## src/rtl/ram_arb_pkg.sv

```systemverilog
// Shared constants for the RAM port arbiter.
// Widths, RAM latency and bank-select helpers.
package ram_arb_pkg;

  localparam int DATA_WIDTH = 16;
  localparam int ADDR_WIDTH = 10;
  localparam int RAM_RD_LAT = 1;
  localparam int MAX_REQ    = 4;
  localparam int GNT_IDX_W  = 2;
  localparam int BANK_BIT   = ADDR_WIDTH - 1;

  function automatic int bank_bit(input int aw);
    return aw - 1;
  endfunction

endpackage

```

## src/rtl/ram_port_arbiter_if.sv

```systemverilog
// Requester-side bundle of the RAM port arbiter.
// Requesters use master, the arbiter uses slave.
interface ram_port_arbiter_if #(
  parameter int NUM_REQ    = 2,
  parameter int DATA_WIDTH = 16,
  parameter int ADDR_WIDTH = 10
);

  logic [NUM_REQ-1:0]            req;
  logic [NUM_REQ-1:0]            req_we;
  logic [NUM_REQ*ADDR_WIDTH-1:0] req_addr;
  logic [NUM_REQ*DATA_WIDTH-1:0] req_wdata;
  logic [NUM_REQ-1:0]            gnt;
  logic [NUM_REQ-1:0]            rvalid;
  logic [DATA_WIDTH-1:0]         rdata;
  logic [NUM_REQ-1:0]            err;

  modport master (
    output req, req_we, req_addr, req_wdata,
    input  gnt, rvalid, rdata, err
  );

  modport slave (
    input  req, req_we, req_addr, req_wdata,
    output gnt, rvalid, rdata, err
  );

endinterface

```

## src/rtl/ram_port_arbiter_rr_pick.sv

```systemverilog
// Combinational round-robin picker.
// Search starts one past the last granted index.
module rr_pick
  import ram_arb_pkg::*;
#(
  parameter int NUM_REQ = 2
) (
  input  logic [NUM_REQ-1:0]   elig,
  input  logic [GNT_IDX_W-1:0] last,
  output logic [NUM_REQ-1:0]   win,
  output logic [GNT_IDX_W-1:0] win_idx,
  output logic                 any
);

  always_comb begin
    win     = '0;
    win_idx = '0;
    any     = 1'b0;
    for (int k = 1; k <= NUM_REQ; k++) begin
      for (int i = 0; i < NUM_REQ; i++) begin
        if (!any && elig[i] &&
            ((int'(last) + k) % NUM_REQ) == i) begin
          win[i]  = 1'b1;
          win_idx = GNT_IDX_W'(i);
          any     = 1'b1;
        end
      end
    end
  end

endmodule

```

## src/rtl/ram_port_arbiter.sv

```systemverilog
// Round-robin arbiter sharing one RAM port among requesters.
// Registered command stage, read tag stage, upper-bank blocking.
module ram_port_arbiter #(
  parameter int NUM_REQ    = 2,
  parameter int DATA_WIDTH = ram_arb_pkg::DATA_WIDTH,
  parameter int ADDR_WIDTH = ram_arb_pkg::ADDR_WIDTH,
  parameter bit BANK1_EN   = 1'b0
) (
  input  logic                  clk,
  input  logic                  rst_n,
  ram_port_arbiter_if.slave     bus,
  output logic [ADDR_WIDTH-1:0] ram_addr,
  output logic [DATA_WIDTH-1:0] ram_wdata,
  output logic                  ram_we,
  input  logic [DATA_WIDTH-1:0] ram_q
);

  import ram_arb_pkg::*;

  localparam int BB = bank_bit(ADDR_WIDTH);

  logic [NUM_REQ-1:0]    elig, win;
  logic [GNT_IDX_W-1:0]  win_idx;
  logic                  any;

  logic [ADDR_WIDTH-1:0] w_addr;
  logic [DATA_WIDTH-1:0] w_wdata;
  logic                  w_we, w_bad;

  logic [NUM_REQ-1:0]    gnt_q, gnt_d;
  logic [NUM_REQ-1:0]    err_q, err_d;
  logic [GNT_IDX_W-1:0]  last_q, last_d;
  logic [ADDR_WIDTH-1:0] addr_q, addr_d;
  logic [DATA_WIDTH-1:0] wdata_q, wdata_d;
  logic                  we_q, we_d;
  logic                  rd_q, rd_d;
  logic                  bad_q, bad_d;
  logic [NUM_REQ-1:0]    rv_q, rv_d;
  logic                  rv_bad_q, rv_bad_d;

  // A requester just granted must re-present before it can win again
  assign elig = bus.req & ~gnt_q;

  rr_pick #(
    .NUM_REQ (NUM_REQ)
  ) u_pick (
    .elig    (elig),
    .last    (last_q),
    .win     (win),
    .win_idx (win_idx),
    .any     (any)
  );

  always_comb begin
    w_addr  = '0;
    w_wdata = '0;
    w_we    = 1'b0;
    for (int i = 0; i < NUM_REQ; i++) begin
      if (win[i]) begin
        w_addr  = bus.req_addr[i*ADDR_WIDTH +: ADDR_WIDTH];
        w_wdata = bus.req_wdata[i*DATA_WIDTH +: DATA_WIDTH];
        w_we    = bus.req_we[i];
      end
    end
    w_bad = !BANK1_EN && w_addr[BB];
  end

  always_comb begin
    gnt_d    = win;
    err_d    = w_bad ? win : '0;
    last_d   = any ? win_idx : last_q;
    addr_d   = any ? w_addr : addr_q;
    wdata_d  = any ? w_wdata : wdata_q;
    we_d     = any && w_we && !w_bad;
    rd_d     = any && !w_we;
    bad_d    = any && w_bad;
    rv_d     = rd_q ? gnt_q : '0;
    rv_bad_d = bad_q;
  end

  always_ff @(posedge clk or negedge rst_n) begin
    if (!rst_n) begin
      gnt_q    <= '0;
      err_q    <= '0;
      last_q   <= GNT_IDX_W'(NUM_REQ - 1);
      addr_q   <= '0;
      wdata_q  <= '0;
      we_q     <= 1'b0;
      rd_q     <= 1'b0;
      bad_q    <= 1'b0;
      rv_q     <= '0;
      rv_bad_q <= 1'b0;
    end else begin
      gnt_q    <= gnt_d;
      err_q    <= err_d;
      last_q   <= last_d;
      addr_q   <= addr_d;
      wdata_q  <= wdata_d;
      we_q     <= we_d;
      rd_q     <= rd_d;
      bad_q    <= bad_d;
      rv_q     <= rv_d;
      rv_bad_q <= rv_bad_d;
    end
  end

  assign bus.gnt    = gnt_q;
  assign bus.err    = err_q;
  assign bus.rvalid = rv_q;
  assign bus.rdata  = (|rv_q && !rv_bad_q) ? ram_q : '0;
  assign ram_addr   = addr_q;
  assign ram_wdata  = wdata_q;
  assign ram_we     = we_q;

endmodule
```

## src/flat_wrapper.sv

```systemverilog
// flat-port wrapper written by rule: the top's interface ports become plain ports
module ram_port_arbiter_flat import ram_arb_pkg::*;
#(
  parameter int NUM_REQ    = 2,
  parameter int DATA_WIDTH = ram_arb_pkg::DATA_WIDTH,
  parameter int ADDR_WIDTH = ram_arb_pkg::ADDR_WIDTH,
  parameter bit BANK1_EN   = 1'b0
)
  (clk, rst_n, ram_addr, ram_wdata, ram_we, ram_q, bus_req, bus_req_we, bus_req_addr, bus_req_wdata, bus_gnt, bus_rvalid, bus_rdata, bus_err);
  ram_port_arbiter_if #(.NUM_REQ(NUM_REQ), .DATA_WIDTH(DATA_WIDTH), .ADDR_WIDTH(ADDR_WIDTH)) bus_i ();
  input  logic clk;
  input  logic rst_n;
  output logic [ADDR_WIDTH-1:0] ram_addr;
  output logic [DATA_WIDTH-1:0] ram_wdata;
  output logic ram_we;
  input  logic [DATA_WIDTH-1:0] ram_q;
  input wire logic [$bits(bus_i.req)-1:0] bus_req;
  input wire logic [$bits(bus_i.req_we)-1:0] bus_req_we;
  input wire logic [$bits(bus_i.req_addr)-1:0] bus_req_addr;
  input wire logic [$bits(bus_i.req_wdata)-1:0] bus_req_wdata;
  output wire logic [$bits(bus_i.gnt)-1:0] bus_gnt;
  output wire logic [$bits(bus_i.rvalid)-1:0] bus_rvalid;
  output wire logic [$bits(bus_i.rdata)-1:0] bus_rdata;
  output wire logic [$bits(bus_i.err)-1:0] bus_err;
  assign bus_i.req = bus_req;
  assign bus_i.req_we = bus_req_we;
  assign bus_i.req_addr = bus_req_addr;
  assign bus_i.req_wdata = bus_req_wdata;
  assign bus_gnt = bus_i.gnt;
  assign bus_rvalid = bus_i.rvalid;
  assign bus_rdata = bus_i.rdata;
  assign bus_err = bus_i.err;
  ram_port_arbiter #(.NUM_REQ(NUM_REQ), .DATA_WIDTH(DATA_WIDTH), .ADDR_WIDTH(ADDR_WIDTH), .BANK1_EN(BANK1_EN)) u_core (.clk(clk), .rst_n(rst_n), .bus(bus_i), .ram_addr(ram_addr), .ram_wdata(ram_wdata), .ram_we(ram_we), .ram_q(ram_q));
endmodule
```

## config.mk

```make
export PLATFORM = asap7
export DESIGN_NAME = ram_port_arbiter_flat
export DESIGN_NICKNAME = d
export VERILOG_FILES = /design/src/rtl/ram_arb_pkg.sv /design/src/rtl/ram_port_arbiter_if.sv /design/src/rtl/ram_port_arbiter_rr_pick.sv /design/src/rtl/ram_port_arbiter.sv /design/src/flat_wrapper.sv
export SDC_FILE = /design/constraint.sdc
export NUM_CORES = 1
export LEC_CHECK = 0
export BUFFER_PORTS_ARGS = -buffer_cell BUFx2_ASAP7_75t_R
export CORE_UTILIZATION = 45
export CORNER = BC
export CTS_CLUSTER_DIAMETER = 8
export DETAILED_ROUTE_END_ITERATION = 16
export PLACE_DENSITY = 0.9
export SYNTH_ARGS = -nofsm -noshare
export SYNTH_HDL_FRONTEND = slang
export SYNTH_SLANG_ARGS = --single-unit
```

## constraint.sdc

```tcl
# times in ps, capacitances in fF
create_clock -name clk -period 370 [get_ports clk]
set_input_delay 55.5 -clock clk [delete_from_list [all_inputs] [get_ports clk]]
set_output_delay 55.5 -clock clk [all_outputs]
set_load 10 [all_outputs]
```

## asap7_excerpts/config.mk

```make
# From asap7/config.mk (excerpt)
# The design's config.mk overrides what is set with ?=.
export DONT_USE_CELLS          = *x1p*_ASAP7* *xp*_ASAP7*
export DONT_USE_CELLS          += SDF* ICG*
export PLACE_DENSITY ?= 0.60
export MIN_ROUTING_LAYER       ?= M2
export MIN_CLK_ROUTING_LAYER   ?= M4
export MAX_ROUTING_LAYER       ?= M7
```

## asap7_excerpts/tech.lef

```lef
# From asap7/lef/asap7_tech_1x_201209.lef (excerpt)
LAYER M2
  TYPE ROUTING ;
  DIRECTION HORIZONTAL ;
  WIDTH 0.018 ;
  PITCH 0.045 0.036 ;
END M2
LAYER M3
  TYPE ROUTING ;
  DIRECTION VERTICAL ;
  PITCH 0.036 ;
  WIDTH 0.018 ;
END M3
LAYER M4
  TYPE ROUTING ;
  DIRECTION HORIZONTAL ;
  PITCH 0.048 ;
  WIDTH 0.024 ;
END M4
LAYER M5
  TYPE ROUTING ;
  DIRECTION VERTICAL ;
  PITCH 0.048 ;
  WIDTH 0.024 ;
END M5
LAYER M6
  TYPE ROUTING ;
  DIRECTION HORIZONTAL ;
  PITCH 0.064 ;
  WIDTH 0.032 ;
END M6
LAYER M7
  TYPE ROUTING ;
  DIRECTION VERTICAL ;
  PITCH 0.064 ;
  WIDTH 0.032 ;
  TYPE ROUTING ;
  DIRECTION VERTICAL ;
END M7
# From asap7/lef/asap7sc7p5t_28_R_1x_220121a.lef (excerpt)
SITE asap7sc7p5t
  CLASS CORE ;
  SIZE 0.054 BY 0.270 ;
END asap7sc7p5t
```

## asap7_excerpts/setRC.tcl

```tcl
# From asap7/setRC.tcl (excerpt)
# kohm/um and fF/um, for estimates until the routed wires are extracted.
set_layer_rc -layer M2 -resistance 4.62311E-02 -capacitance 1.84542E-01
set_layer_rc -layer M3 -resistance 3.63251E-02 -capacitance 1.53955E-01
set_layer_rc -layer M4 -resistance 2.03083E-02 -capacitance 1.89434E-01
set_layer_rc -layer M5 -resistance 1.93005E-02 -capacitance 1.71593E-01
set_layer_rc -layer M6 -resistance 1.18619E-02 -capacitance 1.76146E-01
set_layer_rc -layer M7 -resistance 1.25311E-02 -capacitance 1.47030E-01
set_wire_rc -signal -resistance 3.23151E-02 -capacitance 1.73323E-01
set_wire_rc -clock -resistance 5.13971E-02 -capacitance 1.44549E-01
```

## asap7_excerpts/cells.lib

```liberty
/* An excerpt, not the whole library; the values are those that the flow read. Cells: for some kinds
   of gate, the type with the most total area after synthesis. Some cells of the worst setup path
   after layout are included. Some of that path's arcs have their delay table, with only the index
   points near the path's slews and loads. Further tables are examples, with their first few index
   points only. All files have the units and conditions of the first. Other cells, attributes and
   tables are omitted. */
/* asap7/lib/NLDM/asap7sc7p5t_INVBUF_RVT_FF_nldm_220122.lib.gz */
library (asap7sc7p5t_INVBUF_RVT_FF_nldm_211120) {
  delay_model : table_lookup;
  capacitive_load_unit (1,ff);
  leakage_power_unit : "1pW";
  time_unit : "1ps";
  voltage_unit : "1V";
  nom_temperature : 0;
  nom_voltage : 0.77;
  operating_conditions (PVT_0P77V_0C) {
    process : 1;
    temperature : 0;
    voltage : 0.77;
  }
  lu_table_template (delay_template_7x7_x1) {
    variable_1 : input_net_transition;
    variable_2 : total_output_net_capacitance;
  }
  cell (BUFx2_ASAP7_75t_R) {
    area : 0.0729;
    pin (Y) {
      direction : output;
      function : "A";
      max_capacitance : 92.16;
      timing () {
        related_pin : "A";
        timing_sense : positive_unate;
        timing_type : combinational;
        cell_rise (delay_template_7x7_x1) {
          index_1 ("5, 10");
          index_2 ("5.76, 11.52");
          values ( \
            "19.2469, 27.0069", \
            "20.7855, 28.5441" \
          );
        }
      }
    }
    pin (A) {
      direction : input;
      capacitance : 0.577042;
    }
  }
  cell (INVx1_ASAP7_75t_R) {
    area : 0.04374;
    leakage_power () {
      value : 32.6162;
    }
    pin (Y) {
      direction : output;
      function : "!A";
      max_capacitance : 46.08;
      timing () {
        related_pin : "A";
        timing_sense : negative_unate;
        timing_type : combinational;
        cell_rise (delay_template_7x7_x1) {
          index_1 ("10, 20");
          index_2 ("0.72, 1.44, 2.88");
          values ( \
            "6.61307, 8.77241, 12.5882", \
            "8.68634, 11.5546, 16.0743" \
          );
        }
      }
    }
    pin (A) {
      direction : input;
      capacitance : 0.683716;
    }
  }
}
/* asap7/lib/NLDM/asap7sc7p5t_OA_RVT_FF_nldm_211120.lib.gz */
library (asap7sc7p5t_OA_RVT_FF_nldm_211120) {
  lu_table_template (delay_template_7x7_x1) {
    variable_1 : input_net_transition;
    variable_2 : total_output_net_capacitance;
  }
  power_lut_template (power_template_7x7_x1) {
    variable_1 : input_transition_time;
    variable_2 : total_output_net_capacitance;
  }
  cell (OA21x2_ASAP7_75t_R) {
    area : 0.10206;
    pin (Y) {
      direction : output;
      function : "(A1 * B) + (A2 * B)";
      max_capacitance : 92.16;
      timing () {
        related_pin : "A1";
        timing_sense : positive_unate;
        timing_type : combinational;
        cell_rise (delay_template_7x7_x1) {
          index_1 ("10, 20");
          index_2 ("2.88, 5.76, 11.52");
          values ( \
            "19.8084, 24.1784, 32.1385", \
            "22.6091, 26.9702, 34.9336" \
          );
        }
      }
    }
    pin (A1) {
      direction : input;
      capacitance : 0.618357;
    }
    pin (A2) {
      direction : input;
      capacitance : 0.64849;
    }
    pin (B) {
      direction : input;
      capacitance : 0.636321;
    }
  }
  cell (OA222x2_ASAP7_75t_R) {
    area : 0.17496;
    leakage_power () {
      value : 140.729;
    }
    pin (Y) {
      direction : output;
      function : "(A1 * B1 * C1) + (A1 * B1 * C2) + (A1 * B2 * C1) + (A1 * B2 * C2) + (A2 * B1 * C1) + (A2 * B1 * C2) + (A2 * B2 * C1) + (A2 * B2 * C2)";
      max_capacitance : 92.16;
      internal_power () {
        related_pin : "C2";
        when : "(!A1 * A2 * !B1 * B2 * !C1)";
        rise_power (power_template_7x7_x1) {
          index_1 ("5, 10");
          index_2 ("1.44, 2.88");
          values ( \
            "0.223262, 0.224156", \
            "0.220103, 0.220838" \
          );
        }
      }
    }
    pin (A1) {
      direction : input;
      capacitance : 0.652848;
    }
    pin (A2) {
      direction : input;
      capacitance : 0.609361;
    }
    pin (B1) {
      direction : input;
      capacitance : 0.608128;
    }
    pin (B2) {
      direction : input;
      capacitance : 0.56258;
    }
    pin (C1) {
      direction : input;
      capacitance : 0.611638;
    }
    pin (C2) {
      direction : input;
      capacitance : 0.578249;
    }
  }
}
/* asap7/lib/NLDM/asap7sc7p5t_SIMPLE_RVT_FF_nldm_211120.lib.gz */
library (asap7sc7p5t_SIMPLE_RVT_FF_nldm_250407) {
  lu_table_template (delay_template_7x7) {
    variable_1 : input_net_transition;
    variable_2 : total_output_net_capacitance;
  }
  cell (AND2x2_ASAP7_75t_R) {
    area : 0.08748;
    cell_leakage_power : 91.3895;
    leakage_power () {
      value : 91.3895;
    }
    pin (Y) {
      direction : output;
      function : "(A * B)";
      max_capacitance : 92.16;
      timing () {
        related_pin : "B";
        timing_sense : positive_unate;
        timing_type : combinational;
        cell_rise (delay_template_7x7) {
          index_1 ("20, 40, 80");
          index_2 ("1.44, 2.88, 5.76");
          values ( \
            "18.674, 21.1732, 25.5252", \
            "22.2, 24.7497, 29.1523", \
            "26.787, 29.3834, 33.8191" \
          );
        }
      }
    }
    pin (A) {
      direction : input;
      capacitance : 0.565527;
    }
    pin (B) {
      direction : input;
      capacitance : 0.577011;
    }
  }
}
/* asap7/lib/NLDM/asap7sc7p5t_SEQ_RVT_FF_nldm_220123.lib */
library (asap7sc7p5t_SEQ_RVT_FF_nldm_220123) {
  lu_table_template (delay_template_7x7) {
    variable_1 : input_net_transition;
    variable_2 : total_output_net_capacitance;
  }
  power_lut_template (passive_power_template_7x1) {
    variable_1 : input_transition_time;
  }
  cell (DFFASRHQNx1_ASAP7_75t_R) {
    area : 0.37908;
    leakage_power () {
      value : 190.671;
    }
    pin (QN) {
      direction : output;
      function : "IQN";
      max_capacitance : 46.08;
      timing () {
        related_pin : "CLK";
        timing_sense : non_unate;
        timing_type : rising_edge;
        cell_fall (delay_template_7x7) {
          index_1 ("20, 40");
          index_2 ("0.72, 1.44");
          values ( \
            "40.8568, 44.7739", \
            "45.0069, 48.9207" \
          );
        }
      }
    }
    pin (CLK) {
      direction : input;
      capacitance : 0.503152;
      internal_power () {
        when : "(!D * !RESETN * !SETN * !QN)";
        rise_power (passive_power_template_7x1) {
          index_1 ("5, 10, 20");
          values ( \
            "0.3345, 0.32966, 0.324972" \
          );
        }
      }
    }
    pin (D) {
      direction : input;
      capacitance : 0.623429;
    }
    pin (RESETN) {
      direction : input;
      capacitance : 0.802909;
    }
    pin (SETN) {
      direction : input;
      capacitance : 1.16446;
    }
    ff (IQN,IQNN) {
      clear : "!SETN";
      clocked_on : "CLK";
      next_state : "!D";
      preset : "!RESETN";
    }
  }
}
```

**The excerpt's cells in the synthesized netlist**

Cells by type:

| library cell | count | area (um^2) |
|---|---|---|
| DFFASRHQNx1 | 37 | 14.026 |
| OA222x2 | 25 | 4.374 |
| AND2x2 | 19 | 1.662 |
| INVx1 | 37 | 1.618 |
| OA21x2 | 1 | 0.102 |
| BUFx2 | 1 | 0.073 |
| types not in the excerpt (16) | 26 | 2.610 |
| total | 146 | 24.465 |

**Cell delays on the worst setup path of the routed design**

Extracted parasitics: loads include the wires, and delays are computed at the effective capacitance, not at the whole load.

- Kind: reg2out
- Launch clock arrival: 36.6 ps

Arc by arc:

| library cell | timing arc | edge in and out | input wire delay (ps) | input slew (ps) | load capacitance (fF) | arc delay (ps) |
|---|---|---|---|---|---|---|
| DFFASRHQNx1 | CLK -> QN | rise -> fall | 0.0 | 22.5 | 0.71 | 41.3 |
| INVx1 | A -> Y | fall -> rise | 0.0 | 14.0 | 1.24 | 9.2 |
| OA21x2 | A1 -> Y | rise -> rise | 0.1 | 11.2 | 10.54 | 30.0 |
| AND2x2 | B -> Y | rise -> rise | 2.2 | 38.1 | 0.72 | 20.6 |
| BUFx2 | A -> Y | rise -> rise | 0.1 | 7.0 | 10.35 | 25.2 |

- Arrival time: 166.8 ps
- Data required time: 314.5 ps
- Setup slack: 147.7 ps

==> results.json <==
{
  "synth-seq-area-share_pct": 57.3,
  "ios": 123,
  "startpoint_type": "flop",
  "crit_arrival_ps": 167,
  "maxSlewViolCount": 0,
  "routed_wl_um": 609,
  "cts-resized-gates": 0,
  "holdBufCountCts": 0,
  "setup_tns_ps": 0,
  "core-area_um2": 53.5,
  "crit_fanout": 16,
  "placed_area_um2": 35.9,
  "slew_headroom_pct": 56.4,
  "num_rows": 27,
  "postCtsSetupBuffers": 0,
  "cts_buffer_depth": 2,
  "vdd_drop_max_uv": 2960,
  "io_buffers": 122,
  "finalHoldViolCount": 0,
  "ys_top_cells_by_area": "DFFASRHQNx1, OA222x2, AND2x2",
  "grt_use_total_pct": 8.50,
  "period_needed_ps": 222,
  "num_vias": 2104,
  "yosysTopAreaCellShare_pct": 57.3,
  "die_y_um": 9.37,
  "drtIter0Drc": 57,
  "pwr_density_cell_nw_per_um2": 16400,
  "p_leak_nw": 16.5,
  "avgRoutedWirePerCell_um": 1.70,
  "drt_pre_antenna_iters": 4,
  "cp-end-kind": "primary output",
  "cts_made_buffers": 5,
  "syn_to_final_growth_pct": 50.5,
  "grt_pass1_wl_um": 934,
  "avgViaCountPerCell": 5.86,
  "worstPathRequired_ps": 315,
  "gp_congestion": 0.529,
  "clock-sinks": 37,
  "layout-drive-gt1-share_pct": 59.3,
  "fin_area_um2": 36.8,
  "syn_avg_cell_area_um2": 0.168,
  "path_class": "flop to primary output",
  "synth_cell_types": 22,
  "hold_class": "input port to flop",
  "ant_nets": 0,
  "num-fill-cells": 310,
  "path_clk_slew_ps": 25,
  "synth_area_um2": 24.5,
  "grt_pass1_vias": 2103,
  "drc": 0,
  "tightest_slew_ps": 139,
  "synth_seq_cells": 37,
  "cap_violations": 0,
  "grt_max_degree": 38,
  "rsz0062_at_grt": "no",
  "overflow": 0,
  "finClkSkew_ps": 3.80,
  "diodes": 0,
  "cts_tree": "done",
  "finalCritPeriodShare_pct": 60.1,
  "clk_latency_ps": 38,
  "max_freq_mhz": 4500,
  "yosys.area.top_type": "DFFASRHQNx1",
  "dieArea_um2": 87.9,
  "netlist_instances": 146,
  "initial_utilization_pct": 45.7,
  "place_hpwl_um": 502,
  "setup_violations": 0,
  "yosysWarnings": 1,
  "ctsHtreeMaxLevel": 2,
  "outcome": "finished, final reports clean",
  "ff_latch_area_um2": 14.0,
  "die_w_um": 9.37,
  "root_buffer": "BUFx2",
  "multiInputGateArea_um2": 8.06,
  "nets": 378
}
==> worst paths after layout <==
kind / from / endpoint / slack, ps / cells past startpoint
setup / recovery: u_core.bus.rvalid[0] / bus_rdata[0] / 148 / 4
hold / removal: bus_req_addr[9] / u_core.ram_we / 23 / 2
setup reg to reg: u_core.bus.gnt[0] / u_core.ram_addr[3] / 166 / 3
hold reg to reg: u_core.bad_q / u_core.rv_bad_q / 33 / 1
max in group asynchronous: rst_n / u_core.last_q[0] / 284 / 1
min in group asynchronous: rst_n / u_core.bad_q / 33 / 1
==> through the flow <==
| stage | setup WS (ps) | power, W | hold WS (ps) | util (%) | instances |
|---|---|---|---|---|---|
| 2_1_floorplan | 159 | 0.000431 | 29.7 | - | 182 |
| 3_3_place_gp | 166 | 0.000499 | 31.4 | 67.1 | 351 |
| 3_5_place_dp | 164 | 0.000502 | 33.3 | 67.1 | 351 |
| 4_1_cts | 147 | 0.000605 | 22.5 | 68.8 | 359 |
| 5_1_grt | 141 | 0.000619 | 20.9 | 68.8 | 359 |
| 6_report | 148 | 0.000603 | 23.3 | 68.8 | 359 |
==> routing by layer <==
metal  wire length, um  vias up  global-route usage [%]
M6                   0        0                       0
M5                  58        0                    5.69
M1                   -      787                       -
M4                  90       65                    4.83
M7                   0        -                       0
M2                 197     1058                    16.5
M3                 263      194                    15.3
==> placed cells by master, fill, tap and decap left out <==
| master | count |
|---|---|
| BUFx2 | 128 |
| INVx1 | 37 |
| DFFASRHQNx1 | 37 |
| TIEHIx1 | 37 |
| OA222x2 | 25 |
| AND2x2 | 19 |
| AND3x1 | 3 |
| INVx2 | 2 |
| OAI21x1 | 2 |
| NOR2x1 | 2 |
| BUFx12 | 2 |
| NAND2x2 | 1 |
| OR2x6 | 1 |
| OA21x2 | 1 |
| AO22x1 | 1 |
| NAND2x1 | 1 |
| OR3x1 | 1 |
| OAI22x1 | 1 |
| AO21x2 | 1 |
| AOI21x1 | 1 |
| AO222x2 | 1 |
| AO21x1 | 1 |
==> area by class of cell <==
class | count | share of cell area (%)
sequential | 37 | 38.1
timing repair buffer | 122 | 24.2
multi-input combinational | 62 | 21.9
inverter | 39 | 4.71
tie | 37 | 4.40
tap | 54 | 4.28
clock buffer | 8 | 2.46
==> cell families (layout without fill, tap and decap cells) <==
kind of cell | Yosys count | in the layout | share of synthesized area, %
AO/OA/AOI/OAI | 34 | 34 | 22.3
buffers and inverters | 46 | 169 | 9.54
flip-flops | 37 | 37 | 57.3
other | 1 | 37 | 0.179
AND/OR/NAND/NOR | 28 | 28 | 10.6
==> synth_stat cells <==
library cell / number
OA21x2: 1
AO21x2: 1
AOI21x1: 1
INVx1: 37
AND3x1: 3
INVx2: 2
OAI22x1: 1
BUFx2: 1
OR3x1: 1
TIEHIx1: 1
DFFASRHQNx1: 37
AO222x2: 1
AO21x1: 1
OAI21x1: 2
NOR2x1: 2
OR2x6: 1
AO22x1: 1
NAND2x1: 1
NAND2x2: 1
AND2x2: 19
BUFx3: 6
OA222x2: 25
==> power by group <==
group | internal, W | switching, W
Clock | 0.0000580 | 0.0000485
Sequential | 0.000178 | 0.0000148
Combinational | 0.0000983 | 0.000205
Total | 0.000334 | 0.000268
==> state kept, by name (all words and copies together), names as in the netlist <==
signal / flops
u_core.ram_wdata: 16
u_core.ram_addr: 10
u_core.bus.err: 2
u_core.bus.gnt: 2
u_core.bus.rvalid: 2
u_core.bad_q: 1
u_core.last_q: 1
u_core.ram_we: 1
u_core.rd_q: 1
u_core.rv_bad_q: 1
==> worst max-delay path, cell delays in order, from the launching register on <==
cell and delay [ps]:
DFFASRHQNx1 41, INVx1 9, OA21x2 30, AND2x2 21, BUFx2 25
Note: power is estimated with default switching activity, not from simulation.
